==> src/rtl/priority_encoder_rr_if.sv <==
// Request/result bundle for the priority encoder: the producer-side request
// vector with its valid/ready pair, and the registered result with its own pair.
interface priority_encoder_rr_if #(
   parameter int N  = 8,
   parameter int CW = 8
);
   localparam int W = $clog2(N);

   logic          mode;
   logic          in_valid;
   logic [N-1:0]  in_vec;
   logic          in_ready;
   logic          out_valid;
   logic          out_ready;
   logic [W-1:0]  out_idx;
   logic [N-1:0]  out_onehot;
   logic          out_multi;
   logic [CW-1:0] multi_cnt;

   modport master (
      output mode, in_valid, in_vec, out_ready,
      input  in_ready, out_valid, out_idx, out_onehot, out_multi, multi_cnt
   );

   modport slave (
      input  mode, in_valid, in_vec, out_ready,
      output in_ready, out_valid, out_idx, out_onehot, out_multi, multi_cnt
   );
endinterface

==> src/rtl/priority_encoder_rr.sv <==
// Fixed-priority / round-robin priority encoder with one registered output
// stage, a saturating multi-hot counter and full-throughput valid/ready flow.
module priority_encoder_rr #(
   parameter int N  = 8,
   parameter int CW = 8
) (
   input  logic                   clk,
   input  logic                   rst,
   priority_encoder_rr_if.slave   bus,
   output logic [$clog2(N)-1:0]   dbg_ptr
);
   localparam int W = $clog2(N);

   // Handshakes: a transfer happens on a rising edge where valid && ready are
   // both high; valid never waits on ready, and in_ready = !out_valid || out_ready.
   logic          out_valid_q;
   logic [W-1:0]  idx_q;
   logic [N-1:0]  onehot_q;
   logic          multi_q;
   logic [CW-1:0] cnt_q;
   logic [W-1:0]  ptr_q;

   logic          in_ready;
   logic          accept;
   logic          grant_found;
   logic [W-1:0]  grant_idx;
   logic          vec_multi;
   int            start;
   int            pos;

   assign in_ready  = !out_valid_q || bus.out_ready;
   assign accept    = bus.in_valid && in_ready;
   assign vec_multi = |(bus.in_vec & (bus.in_vec - N'(1)));

   // Circular scan from the search start; mode only moves the start point.
   always_comb begin
      grant_found = 1'b0;
      grant_idx   = '0;
      pos         = 0;
      start       = bus.mode ? ((int'(ptr_q) + 1) % N) : 0;
      for (int i = 0; i < N; i++) begin
         pos = (start + i) % N;
         if (!grant_found && bus.in_vec[pos[W-1:0]]) begin
            grant_found = 1'b1;
            grant_idx   = pos[W-1:0];
         end
      end
   end

   always_ff @(posedge clk) begin
      if (rst) begin
         out_valid_q <= 1'b0;
         idx_q       <= '0;
         onehot_q    <= '0;
         multi_q     <= 1'b0;
         cnt_q       <= '0;
         ptr_q       <= W'(N - 1);
      end else if (accept) begin
         if (grant_found) begin
            out_valid_q <= 1'b1;
            idx_q       <= grant_idx;
            onehot_q    <= N'(1) << grant_idx;
            multi_q     <= vec_multi;
            ptr_q       <= grant_idx;
            if (vec_multi && !(&cnt_q)) cnt_q <= cnt_q + CW'(1);
         end else begin
            // An all-zero vector is swallowed; any current result was just taken.
            out_valid_q <= 1'b0;
         end
      end else if (out_valid_q && bus.out_ready) begin
         out_valid_q <= 1'b0;
      end
   end

   assign bus.in_ready   = in_ready;
   assign bus.out_valid  = out_valid_q;
   assign bus.out_idx    = idx_q;
   assign bus.out_onehot = onehot_q;
   assign bus.out_multi  = multi_q;
   assign bus.multi_cnt  = cnt_q;
   assign dbg_ptr        = ptr_q;
endmodule

==> src/flat_wrapper.sv <==
// flat-port wrapper written by rule: the top's interface ports become plain ports
module priority_encoder_rr_flat 
#(
   parameter int N  = 8,
   parameter int CW = 8
)
  (clk, rst, dbg_ptr, bus_mode, bus_in_valid, bus_in_vec, bus_out_ready, bus_in_ready, bus_out_valid, bus_out_idx, bus_out_onehot, bus_out_multi, bus_multi_cnt);
  priority_encoder_rr_if #(.N(N), .CW(CW)) bus_i ();
  input  logic clk;
  input  logic rst;
  output logic [$clog2(N)-1:0] dbg_ptr;
  input wire logic [$bits(bus_i.mode)-1:0] bus_mode;
  input wire logic [$bits(bus_i.in_valid)-1:0] bus_in_valid;
  input wire logic [$bits(bus_i.in_vec)-1:0] bus_in_vec;
  input wire logic [$bits(bus_i.out_ready)-1:0] bus_out_ready;
  output wire logic [$bits(bus_i.in_ready)-1:0] bus_in_ready;
  output wire logic [$bits(bus_i.out_valid)-1:0] bus_out_valid;
  output wire logic [$bits(bus_i.out_idx)-1:0] bus_out_idx;
  output wire logic [$bits(bus_i.out_onehot)-1:0] bus_out_onehot;
  output wire logic [$bits(bus_i.out_multi)-1:0] bus_out_multi;
  output wire logic [$bits(bus_i.multi_cnt)-1:0] bus_multi_cnt;
  assign bus_i.mode = bus_mode;
  assign bus_i.in_valid = bus_in_valid;
  assign bus_i.in_vec = bus_in_vec;
  assign bus_i.out_ready = bus_out_ready;
  assign bus_in_ready = bus_i.in_ready;
  assign bus_out_valid = bus_i.out_valid;
  assign bus_out_idx = bus_i.out_idx;
  assign bus_out_onehot = bus_i.out_onehot;
  assign bus_out_multi = bus_i.out_multi;
  assign bus_multi_cnt = bus_i.multi_cnt;
  priority_encoder_rr #(.N(N), .CW(CW)) u_core (.clk(clk), .rst(rst), .bus(bus_i), .dbg_ptr(dbg_ptr));
endmodule
==> config.mk <==
export PLATFORM = ihp-sg13g2
export DESIGN_NAME = priority_encoder_rr_flat
export DESIGN_NICKNAME = d
export VERILOG_FILES = /design/src/rtl/priority_encoder_rr_if.sv /design/src/rtl/priority_encoder_rr.sv /design/src/flat_wrapper.sv
export SDC_FILE = /design/constraint.sdc
export NUM_CORES = 1
export LEC_CHECK = 0
export BUFFER_PORTS_ARGS = -buffer_cell sg13g2_buf_2
export CAP_MARGIN = 20
export CORE_MARGIN = 18
export CORE_UTILIZATION = 40
export CTS_CLUSTER_DIAMETER = 200
export CTS_CLUSTER_SIZE = 7
export DETAILED_ROUTE_END_ITERATION = 6
export PLACE_DENSITY = 0.59
export SETUP_SLACK_MARGIN = 0.2
export SYNTH_ARGS = -nofsm -noshare
export SYNTH_HDL_FRONTEND = slang
export SYNTH_SLANG_ARGS = --single-unit
==> constraint.sdc <==
create_clock -name clk -period 4.5 [get_ports clk]
set_input_delay 0.45 -clock clk [delete_from_list [all_inputs] [get_ports clk]]
set_output_delay 0.45 -clock clk [all_outputs]
set_load 0.03 [all_outputs]
==> results of run 1 <==
-- worst max-delay path: stages, from the launching register on --
cell and delay, ps:
dfrbpq_1 220, buf_1 180, nand2b_1 340, mux2_2 240, a221oi_1 260, or3_2 200, nor4_1 60, or4_1 200
a221oi_1 290, nand2_1 170, o21ai_1 120
-- cell usage after synthesis, drive strengths merged, types with 2 or more instances --
cell type   n  area share [%]
a221oi      6             2.4
and2        6             1.5
nor3        7             1.7
inv        12             1.8
nand3b      3             1.0
nor2       29             5.9
nor2b       7             1.8
or4         4             1.6
a21oi      15             3.7
nand3       5             1.2
or2         8             2.1
o21ai      18             4.5
a21o        5             1.7
mux2       25              13
or3         2            0.75
mux4        5             5.2
dfrbpq     24              32
nand2b     10             2.5
buf         7             3.3
a22oi       2            0.59
nor4        5             1.5
xnor2       5             2.0
nand2      29             5.9
xor2        2            0.79
-- layout by cell type (no fill, tap or decap) --
master,netlist,layout
a21o_1,5,5
a21oi_1,15,15
a221oi_1,6,6
a22oi_1,2,2
and2_1,6,6
and3_1,1,1
and4_2,1,1
buf_1,1,10
buf_2,2,37
buf_4,0,5
dfrbpq_1,24,24
inv_1,12,12
mux2_1,13,13
mux2_2,12,12
mux4_1,5,5
nand2_1,28,28
nand2_2,1,1
nand2b_1,10,10
nand3_1,5,5
nand3b_1,3,3
nand4_1,1,1
nor2_1,28,28
nor2_2,1,1
nor2b_1,6,6
nor2b_2,1,1
nor3_1,7,7
nor4_1,5,5
o21ai_1,18,18
or2_1,5,5
or2_2,3,3
or3_1,1,1
or3_2,1,1
or4_1,4,4
tiehi,1,24
xnor2_1,5,5
xor2_1,2,2
-- cell families after synthesis --
kind of cell           count (synthesis)  share of synthesized area, %
other                                  1                         0.199
multiplexers                          30                          18.2
AND/OR/NAND/NOR                      118                          28.6
flip-flops                            24                          32.2
buffers and inverters                 19                          5.07
AO/OA/AOI/OAI                         46                          12.9
XOR/XNOR                               7                          2.78
-- flip-flops by register name, summed over array words and instances, names as in the netlist --
signal                 count
u_core.bus.out_multi       1
u_core.bus.multi_cnt       8
u_core.dbg_ptr             3
u_core.bus.out_valid       1
u_core.bus.out_idx         3
u_core.bus.out_onehot      8
-- final cells by class --
| class | count | area [um2] | area share, % |
|---|---|---|---|
| multi-input cells | 201 | 2280 | 54.6 |
| flip-flops and latches | 24 | 1180 | 28.1 |
| repair buffers | 47 | 408 | 9.77 |
| tie cells | 24 | 174 | 4.17 |
| clock buffers | 5 | 72.6 | 1.74 |
| inverters | 12 | 65.3 | 1.56 |
-- stage by stage --
step                      worst slack, ps  total power [mW]  utilization, %  hold WS, ps  instances
after floorplan                      2520             0.478               -          351        268
after global placement               2030             0.524            45.7          274        308
after detailed placement             1950             0.525            45.7          277        308
after CTS                            2080             0.612            46.5          291        313
after global routing                 1850             0.642            46.5          300        313
final                                2080             0.607            46.5          286        313
-- worst min-delay path by stage --
stage               cells after the start                                     to  slack, ps
floorplan                               2  u_core.bus.out_onehot[7]$_SDFFE_PP0P_        350
global placement                        2  u_core.bus.out_onehot[0]$_SDFFE_PP0P_        270
detailed placement                      2  u_core.bus.out_onehot[7]$_SDFFE_PP0P_        280
CTS                                     2  u_core.bus.out_onehot[6]$_SDFFE_PP0P_        290
global route                            2  u_core.bus.out_onehot[7]$_SDFFE_PP0P_        300
finish                                  2  u_core.bus.out_onehot[7]$_SDFFE_PP0P_        290
-- routing by layer --
| metal | up-vias | wire (um) |
|---|---|---|
| Metal3 | 32 | 3170 |
| Metal2 | 829 | 3830 |
| Metal1 | 997 | - |
| Metal4 | 0 | 132 |
| Metal5 | - | 0 |
-- power by group --
| group | total, mW | switching [mW] | internal (mW) |
|---|---|---|---|
| clock | 0.0862 | 0.0450 | 0.0410 |
| sequential | 0.317 | 0.00885 | 0.308 |
| combinational | 0.204 | 0.114 | 0.0900 |
==> impl_results.md, run 1 <==
* Drt pass-1 iters at 4
* CTS max path bufs at 2
* Ports at 38
* DRC at 0
* Setup bufs post-CTS at 0
* Number of H-tree levels at 2
* Crit path time final at 2420 ps
* FP Rows at 25
* Slew HR at 86.9%
* Congestion Overflow GR at 0
* CP Data Required Time at 4560 ps
* Post-cts sizing count at 0
* Max VDD drop at 0.000742 V
* #FFs+latches synth at 24
* Hold Violations, Final at 0
* Share of layout cells above drive strength 1 at 19.8%
* Static leakage at between 300 and 400 nW
* Core area at between 8000 and 9000 um2
* R2r worst-path depth at 10
* R2r setup slk at 2080 ps
* Die area at 17,300 um2
* Cell variety after synth at 36
* Post-Synthesis Cell Area at between 3000 and 4000 um2
* WP data arrival at 2490 ps
* Status: completed
* Clk slew on worst S/H paths at roughly 40 ps
* Hold Path Origin: u_core.bus.out_onehot[7]$_SDFFE_PP0P_
* RSZ-0062 raised after global routing: false
* Crit. End Element: flip-flop
* Clock insertion delay at the later pin of the skew report at 200 ps
* Power density cells at 145 nW/um2
* Pins over their fanout limit at 0
* Initial core utilization at roughly 41%
* Post-synthesis area per instance at 14.9 um2
* Die Span X at 132 um
* Cts bufs inserted at 5
* Synth Flop Type: dfrbpq_1
* Filler cells at 560
* Worst Tran Pin Value at 329 ps
* Most used routing layer: Metal2
* TAP cells at 0
* Final wirelength at around 7.1 mm
* Fmax at about 0.41 GHz
* Metal2 Use GR at 14.8%
* P&R area growth vs syn at 14.5%
* Placed Instance Area at 4110 um2
* Synth warnings at 1
* Antenna violations before repair at 0
* Via count of the first global-routing pass at 1,891
* Type of origin of the critical path: flip-flop
* Port-buffer cells at 37
* Critical path class: flip-flop to flip-flop
* Setup TNS at 0 ps
* Critical R2R Launch: u_core.dbg_ptr[0]$_SDFFE_PP1P_
* CTS root buf: buf_4
* Worst Path Max Fanout at 8
* Hold-fix buffers, CTS at 0
* Final setup fails at 0
* Die Y at 132 um
* Seq/Total Area, Yosys at 32.2%
* CTS tree: done
* Critical Path End: u_core.bus.out_onehot[1]$_SDFFE_PP0P_
* Pin count of the biggest net entering global routing at 9
* Grt Metal3 use at 9.12%
* Via/cell ratio at 5.94
* Crit share post-route at 53.9%
* Number of diodes at 0
* GR Util Metal4 at 0%
* Slew Limit Fails at 0
* First-pass GRT wire length at 11.4 mm
* Post-DRT Antenna Nets at 0
* Capture point of the worst reg-to-reg path: u_core.bus.out_onehot[1]$_SDFFE_PP0P_
* Nets at 328
* # clock sinks at 24
* Hpwl dp at 5.92 mm
* Setup Skew at approximately 3.8 ps
* Max_cap viols at 0
* Worst hold-check path type: flip-flop to flip-flop
* Worst setup path startpoint: u_core.dbg_ptr[0]$_SDFFE_PP1P_
* Initial DRC Count at 125
* Global Route Usage Sum at 5.79%
* DR vias at 1,858
* Final instance area at 4180 um2
* RD Place Congestion at about 0.50
* DR WL/cell at 22.8 um
* Mapped Cells at 245
Note: power is estimated with default switching activity, not from simulation.
==> run 2: changes to the inputs <==
==> constraint.sdc (replaced) <==
create_clock -name clk -period 2.5 [get_ports clk]
set_input_delay 0.25 -clock clk [delete_from_list [all_inputs] [get_ports clk]]
set_output_delay 0.25 -clock clk [all_outputs]
set_load 0.03 [all_outputs]
==> impl_results.md, run 2 (synthesis gave the netlist of run 1 again) <==
* Status: completed (unchanged)
* Final wirelength at 7.12 mm (was 7.14 mm)
* Via/cell ratio at 5.97 (was 5.94)
* Filler cells at 570 (was 560)
* Clock Power Share at 14.1% (was 14.2%)
* Worst setup path startpoint: u_core.dbg_ptr[0]$_SDFFE_PP1P_ (unchanged)
* P&R area growth vs syn at 15.1% (was 14.5%)
* Final instance area at 4200 um2 (was 4180 um2)
* Hold-fix buffers, CTS at 0 (unchanged)
* Setup Skew at 3.77 ps (was 3.82 ps)
* Max VDD drop at 0.00215 V (was 0.000742 V)
* RD Place Congestion at 0.498 (was 0.500)
* Antenna violations before repair at 0 (unchanged)
* Critical path class: flip-flop to flip-flop (unchanged)
* Capture point of the worst reg-to-reg path: u_core.bus.out_onehot[2]$_SDFFE_PP0P_ (was u_core.bus.out_onehot[1]$_SDFFE_PP0P_)
* Slew Limit Fails at 0 (unchanged)
* Pin count of the biggest net entering global routing at 9 (unchanged)
* Area of the multi-input gates at 2290 um2 (was 2280 um2)
* Worst hold-check path type: input pin to flip-flop (was flip-flop to flip-flop)
* Critical R2R Launch: u_core.dbg_ptr[0]$_SDFFE_PP1P_ (unchanged)
* WP data arrival at 2180 ps (was 2490 ps)
* Hpwl dp at 5.89 mm (was 5.92 mm)
* Worst Path Max Fanout at 7 (was 8)
* DR vias at 1,879 (was 1,858)
* R2r worst-path depth at 10 (unchanged)
* CTS root buf: buf_4 (unchanged)
* Global Route Usage Sum at 5.88% (was 5.79%)
* RSZ-0062 raised after global routing: false (unchanged)
* NetSw at 0.303 mW (was 0.167 mW)
* Die Span X at 132 um (unchanged)
* Post-DRT Antenna Nets at 0 (unchanged)
* Initial DRC Count at 104 (was 125)
* DR WL/cell at 22.6 um (was 22.8 um)
* TAP cells at 0 (unchanged)
* Commonest non-fill, non-tap cell in the layout: buf_2 (unchanged)
* CP Data Required Time at 2560 ps (was 4560 ps)
* Clk slew on worst S/H paths at 50 ps (was 40 ps)
* Drt pass-1 iters at 4 (unchanged)
* Commonest non-fill, non-tap cells in the layout: buf_2 (38), nand2_1 (28), nor2_1 (28) (was buf_2 (37), nand2_1 (28), nor2_1 (28))
* CTS tree: done (unchanged)
* Number of diodes at 0 (unchanged)
* Crit. End Element: flip-flop (unchanged)
* Worst Tran Pin Value at 243 ps (was 329 ps)
* Final setup fails at 0 (unchanged)
* DP Cell Count at 308 (unchanged)
* Placed Instance Area at 4110 um2 (unchanged)
* Share of layout cells above drive strength 1 at 20.3% (was 19.8%)
* Crit path time final at 2120 ps (was 2420 ps)
* Die Y at 132 um (unchanged)
* Final cell utilization of the core at 46.8% (was 46.5%)
* Crit share post-route at 84.7% (was 53.9%)
* Initial core utilization at 40.7% (unchanged)
* Max_cap viols at 0 (unchanged)
* Via count of the first global-routing pass at 1,928 (was 1,891)
* Type of origin of the critical path: flip-flop (unchanged)
* Power density cells at 261 nW/um2 (was 145 nW/um2)
* Die area at 17,300 um2 (unchanged)
* Pins over their fanout limit at 0 (unchanged)
* FP Rows at 25 (unchanged)
* Combinational share of power at 33.7% (was 33.6%)
* Fmax at 0.472 GHz (was 0.413 GHz)
* Hold Violations, Final at 0 (unchanged)
* CTS max path bufs at 2 (unchanged)
* First-pass GRT wire length at 11.5 mm (was 11.4 mm)
* Fraction of power spent switching nets at 27.6% (about the same)
* R2r setup slk at 380 ps (was 2080 ps)
* Cts bufs inserted at 5 (unchanged)
* Number of H-tree levels at 2 (unchanged)
* Slew HR at 90.3% (was 86.9%)
* Critical Path End: u_core.bus.out_onehot[2]$_SDFFE_PP0P_ (was u_core.bus.out_onehot[1]$_SDFFE_PP0P_)
* Worst Hold Slack at 246 ps (was 286 ps)
* Sequential Area at 1180 um2 (unchanged)
* Sequential share of power at 52.2% (was 52.3%)
* Congestion Overflow GR at 0 (unchanged)
* Port-buffer cells at 37 (unchanged)
* Setup TNS at 0 ps (unchanged)
* Static leakage at 313 nW (was 315 nW)
* Nets at 330 (was 328)
* Clock insertion delay at the later pin of the skew report at 190 ps (was 200 ps)
* Post-Layout Cell Count at 315 (was 313)
* Core area at 8980 um2 (unchanged)
* # clock sinks at 24 (unchanged)
* DRC at 0 (unchanged)
* Ports at 38 (unchanged)
* Pint at 0.794 mW (was 0.439 mW)
run 2: timing repair:
item                                    CTS  global route
endpoints found under the setup margin    0             9
setup buffers                             0             2
gates resized for setup                   0             1
run 2: how the worst min path moves through the flow:
stage / cells after the start / from / end
detailed placement: 2 / u_core.bus.out_onehot[6]$_SDFFE_PP0P_ / u_core.bus.out_onehot[6]$_SDFFE_PP0P_
global route: 2 / rst / u_core.bus.multi_cnt[5]$_SDFFE_PP0P_
finish: 2 / rst / u_core.bus.multi_cnt[5]$_SDFFE_PP0P_
global placement: 2 / u_core.bus.out_onehot[2]$_SDFFE_PP0P_ / u_core.bus.out_onehot[2]$_SDFFE_PP0P_
CTS: 2 / rst / u_core.bus.multi_cnt[5]$_SDFFE_PP0P_
floorplan: 2 / u_core.bus.out_onehot[7]$_SDFFE_PP0P_ / u_core.bus.out_onehot[7]$_SDFFE_PP0P_
run 2: cell type report:
cell class	instances	share of cell area, %
multi-input cells	201	54.5
tie cells	24	4.14
flip-flops and latches	24	28.0
repair buffers	49	10.1
clock buffers	5	1.73
inverters	12	1.55
run 2: layer usage:
layer	part of all wire, %	global-route usage, %	vias to the layer above	wire length (um)
Metal1	-	-	1006	-
Metal2	53	14.9	846	3780
Metal3	45	9.34	27	3210
Metal4	1.7	0	0	124
Metal5	0	0	-	0
run 2: critical path: stages (launching register included):
cell	delay (ps)
dfrbpq_1	280
nand2b_1	190
buf_1	190
mux2_1	230
mux4_1	230
or2_2	170
nor3_1	150
or4_1	130
a221oi_1	120
nand2b_1	180
o21ai_1	120
run 2: metrics by stage:
step	setup slack (ps)	total power [mW]
3_5_place_dp	323	0.943
6_report	383	1.10
5_1_grt	201	1.16
3_3_place_gp	352	0.942
4_1_cts	329	1.10
2_1_floorplan	581	0.860
run 2: power groups by stage:
stage / Combinational, mW / Clock, mW / Sequential (mW)
finish: 0.370 / 0.155 / 0.573
global route: 0.407 / 0.178 / 0.576
CTS: 0.363 / 0.163 / 0.573
detailed placement: 0.362 / 0 / 0.580
global placement: 0.363 / 0 / 0.579
floorplan: 0.259 / 0 / 0.602
==> run 3: changes to the inputs <==
--- a/config.mk
+++ b/config.mk
@@ -12,7 +12,7 @@
 export CTS_CLUSTER_DIAMETER = 200
 export CTS_CLUSTER_SIZE = 7
 export DETAILED_ROUTE_END_ITERATION = 6
-export PLACE_DENSITY = 0.59
+export PLACE_DENSITY = 0.61
 export SETUP_SLACK_MARGIN = 0.2
 export SYNTH_ARGS = -nofsm -noshare
 export SYNTH_HDL_FRONTEND = slang
==> constraint.sdc (replaced) <==
create_clock -name clk -period 1.8 [get_ports clk]
set_input_delay 0.18 -clock clk [delete_from_list [all_inputs] [get_ports clk]]
set_output_delay 0.18 -clock clk [all_outputs]
set_load 0.03 [all_outputs]
==> impl_results.md, run 3 (synthesis gave the netlist of run 1 again) <==
* Status: complete, but fails checks (was completed)
* Failing checks: setup timing
* Crit. End Element: flip-flop (unchanged)
* # clock sinks at 24 (unchanged)
* Post-DRT Antenna Nets at 0 (unchanged)
* Via/cell ratio at 5.60 (was 5.97)
* P&R area growth vs syn at 35.5% (was 15.1%)
* Pins over their fanout limit at 0 (unchanged)
* DR vias at 2,129 (was 1,879)
* Congestion Overflow GR at 0 (unchanged)
* RSZ-0062 raised after global routing: true (was false)
* Initial DRC Count at 183 (was 104)
* Crit-path max cell delay at 250 ps (was 280 ps)
* CP Data Required Time at 1870 ps (was 2560 ps)
* Final wirelength at 8.24 mm (was 7.12 mm)
* Commonest non-fill, non-tap cell in the layout: buf_1 (was buf_2)
* Cts bufs inserted at 5 (unchanged)
* Antenna violations before repair at 0 (unchanged)
* Clock insertion delay at the later pin of the skew report at 190 ps (about the same)
* Via count of the first global-routing pass at 2,118 (was 1,928)
* Die area at 17,300 um2 (unchanged)
* Metal2 Wirelength at 4.44 mm (was 3.78 mm)
* Share of layout cells above drive strength 1 at 28.9% (was 20.3%)
* Pin count of the biggest net entering global routing at 9 (unchanged)
* Number of diodes at 0 (unchanged)
* CTS max path bufs at 2 (unchanged)
* Static leakage at 278 nW (was 313 nW)
* Final instance area at 4950 um2 (was 4200 um2)
* Placed Instance Area at 4450 um2 (was 4110 um2)
* Number of H-tree levels at 2 (unchanged)
* Port-buffer cells at 37 (unchanged)
* CP top delay family: simple AND/OR/NAND/NOR gates (unchanged)
* Ports at 38 (unchanged)
* Most frequent cell on the critical path: buf_1 (was nand2b_1)
* Worst Path Max Fanout at 7 (unchanged)
* Initial core utilization at 40.7% (unchanged)
* Power density cells at 343 nW/um2 (was 261 nW/um2)
* Fmax at 0.548 GHz (was 0.472 GHz)
* DR WL Metal4 at 407 um (was 124 um)
* Hold Violations, Final at 0 (unchanged)
* CTS root buf: buf_4 (unchanged)
* TAP cells at 0 (unchanged)
* RD Place Congestion at 0.482 (was 0.498)
* Setup Skew at 5.02 ps (was 3.77 ps)
* Nets at 393 (was 330)
* PnR worst setup slack at -25.8 ps (was 383 ps)
* CTS tree: done (unchanged)
* Pre-CTS WS at -133 ps (was 323 ps)
* Routed Metal3 length at 3.39 mm (was 3.21 mm)
* First-pass GRT wire length at 12.7 mm (was 11.5 mm)
* Crit path time final at 1830 ps (was 2120 ps)
* Die Span X at 132 um (unchanged)
* Clk slew on worst S/H paths at 50 ps (about the same)
* Worst Tran Pin Value at 197 ps (was 243 ps)
* Slew HR at 92.1% (was 90.3%)
* Worst path cell trace: buf_1, xor2_1, nand2_2, buf_4, mux4_1, nand3_1, nor4_2, buf_1, nor4_2, buf_1, nand3_1, nand3b_1, buf_1, o21ai_1 (was nand2b_1, buf_1, mux2_1, mux4_1, or2_2, nor3_1, or4_1, a221oi_1, nand2b_1, o21ai_1)
* Type of origin of the critical path: flip-flop (unchanged)
* Critical path class: flip-flop to flip-flop (unchanged)
* Hpwl dp at 6.39 mm (was 5.89 mm)
* Worst hold-check path type: input pin to flip-flop (unchanged)
* DRC at 0 (unchanged)
* Crit share post-route at 101% (was 84.7%)
* Die Y at 132 um (unchanged)
* Max_cap viols at 0 (unchanged)
* Slew Limit Fails at 0 (unchanged)
* Commonest non-fill, non-tap cells in the layout: buf_1 (56), buf_2 (50), nand2_1 (26), nor2_1 (26), tiehi (24) (was buf_2 (38), nand2_1 (28), nor2_1 (28))
* Hold-fix buffers, CTS at 0 (unchanged)
* Global Route Usage Sum at 6.33% (was 5.88%)
* Core area at 8980 um2 (unchanged)
* Max VDD drop at 0.00309 V (was 0.00215 V)
* FP Rows at 25 (unchanged)
* DR WL/cell at 21.7 um (was 22.6 um)
* Final setup fails at 7 (was 0)
* Slowest stage cell, crit path: dfrbpq_2 (was dfrbpq_1)
* DP Cell Count at 346 (was 308)
* Drt pass-1 iters at 4 (unchanged)
* WP data arrival at 1890 ps (was 2180 ps)
* Post-Layout Cell Count at 380 (was 315)
* Filler cells at 529 (was 570)
* Critical path buffers and inverters at 5 (was 1)
## run 3: changes by cell type in the layout (fill, tap and decap cells not counted), moves of 3 or more
cell and delta:
nor2b_2 +3, nor3_2 +3, a21oi_1 -6, nor2b_1 -3, buf_1 +45, a21oi_2 +6
nor3_1 -3, nor4_1 -3, buf_2 +12, buf_8 +7, nor4_2 +3
## run 3: final timing paths
kind	from	to	slack [ps]	depth (start not counted)
max	u_core.dbg_ptr[1]$_SDFFE_PP1P_	u_core.bus.out_onehot[1]$_SDFFE_PP0P_	-30	14
min	bus_out_ready	u_core.bus.out_valid$_SDFFE_PP0P_	220	3
max reg2reg	u_core.dbg_ptr[1]$_SDFFE_PP1P_	u_core.bus.out_onehot[1]$_SDFFE_PP0P_	-30	14
min reg2reg	u_core.bus.out_onehot[2]$_SDFFE_PP0P_	u_core.bus.out_onehot[2]$_SDFFE_PP0P_	290	2
## run 3: power breakdown
| part | internal (mW) | total (mW) | switching (mW) |
|---|---|---|---|
| registers | 0.773 | 0.795 | 0.0223 |
| logic | 0.331 | 0.668 | 0.337 |
| clock network | 0.115 | 0.233 | 0.117 |
| total | 1.22 | 1.70 | 0.477 |
## run 3: routing by layer
metal   vias to the layer above  part of all wire (%)  track usage (%)
Metal2                      935                    54             16.7
Metal5                        -                     0                0
Metal4                        0                   4.9            0.165
Metal3                       60                    41             9.42
Metal1                     1134                     -                -
## run 3: area by class of cell
cell class / count / area (um2) / share of cell area (%)
tie: 24 / 174 / 3.52
clock buffer: 7 / 87.1 / 1.76
multi-input combinational: 201 / 2420 / 48.9
timing repair buffer: 112 / 1030 / 20.7
sequential: 24 / 1180 / 23.8
inverter: 12 / 65.3 / 1.32
## run 3: metrics by stage
stage | util (%) | hold WS, ps | power [mW] | setup TNS, ps
after floorplan | - | 308 | 1.20 | 0
after global placement | 49.5 | 275 | 1.37 | -394
after detailed placement | 49.5 | 278 | 1.37 | -792
after CTS | 52.7 | 207 | 1.65 | -37.2
after global routing | 55.1 | 226 | 1.79 | -1460
final | 55.1 | 223 | 1.70 | -110
## run 3: worst reg2reg max path, stage delays in order, from the launching register on
cell and delay [ps]:
dfrbpq_2 250, buf_1 100, xor2_1 130, nand2_2 90
buf_4 110, mux4_1 160, nand3_1 150, nor4_2 130
buf_1 110, nor4_2 50, buf_1 70, nand3_1 50
nand3b_1 120, buf_1 100, o21ai_1 80
## run 3: what timing repair did
| action | in CTS | in global routing |
|---|---|---|
| setup buffers | 14 | 13 |
| resized for setup | 15 | 26 |
| setup endpoints to repair | 16 | 17 |
| pin swaps | 14 | 24 |
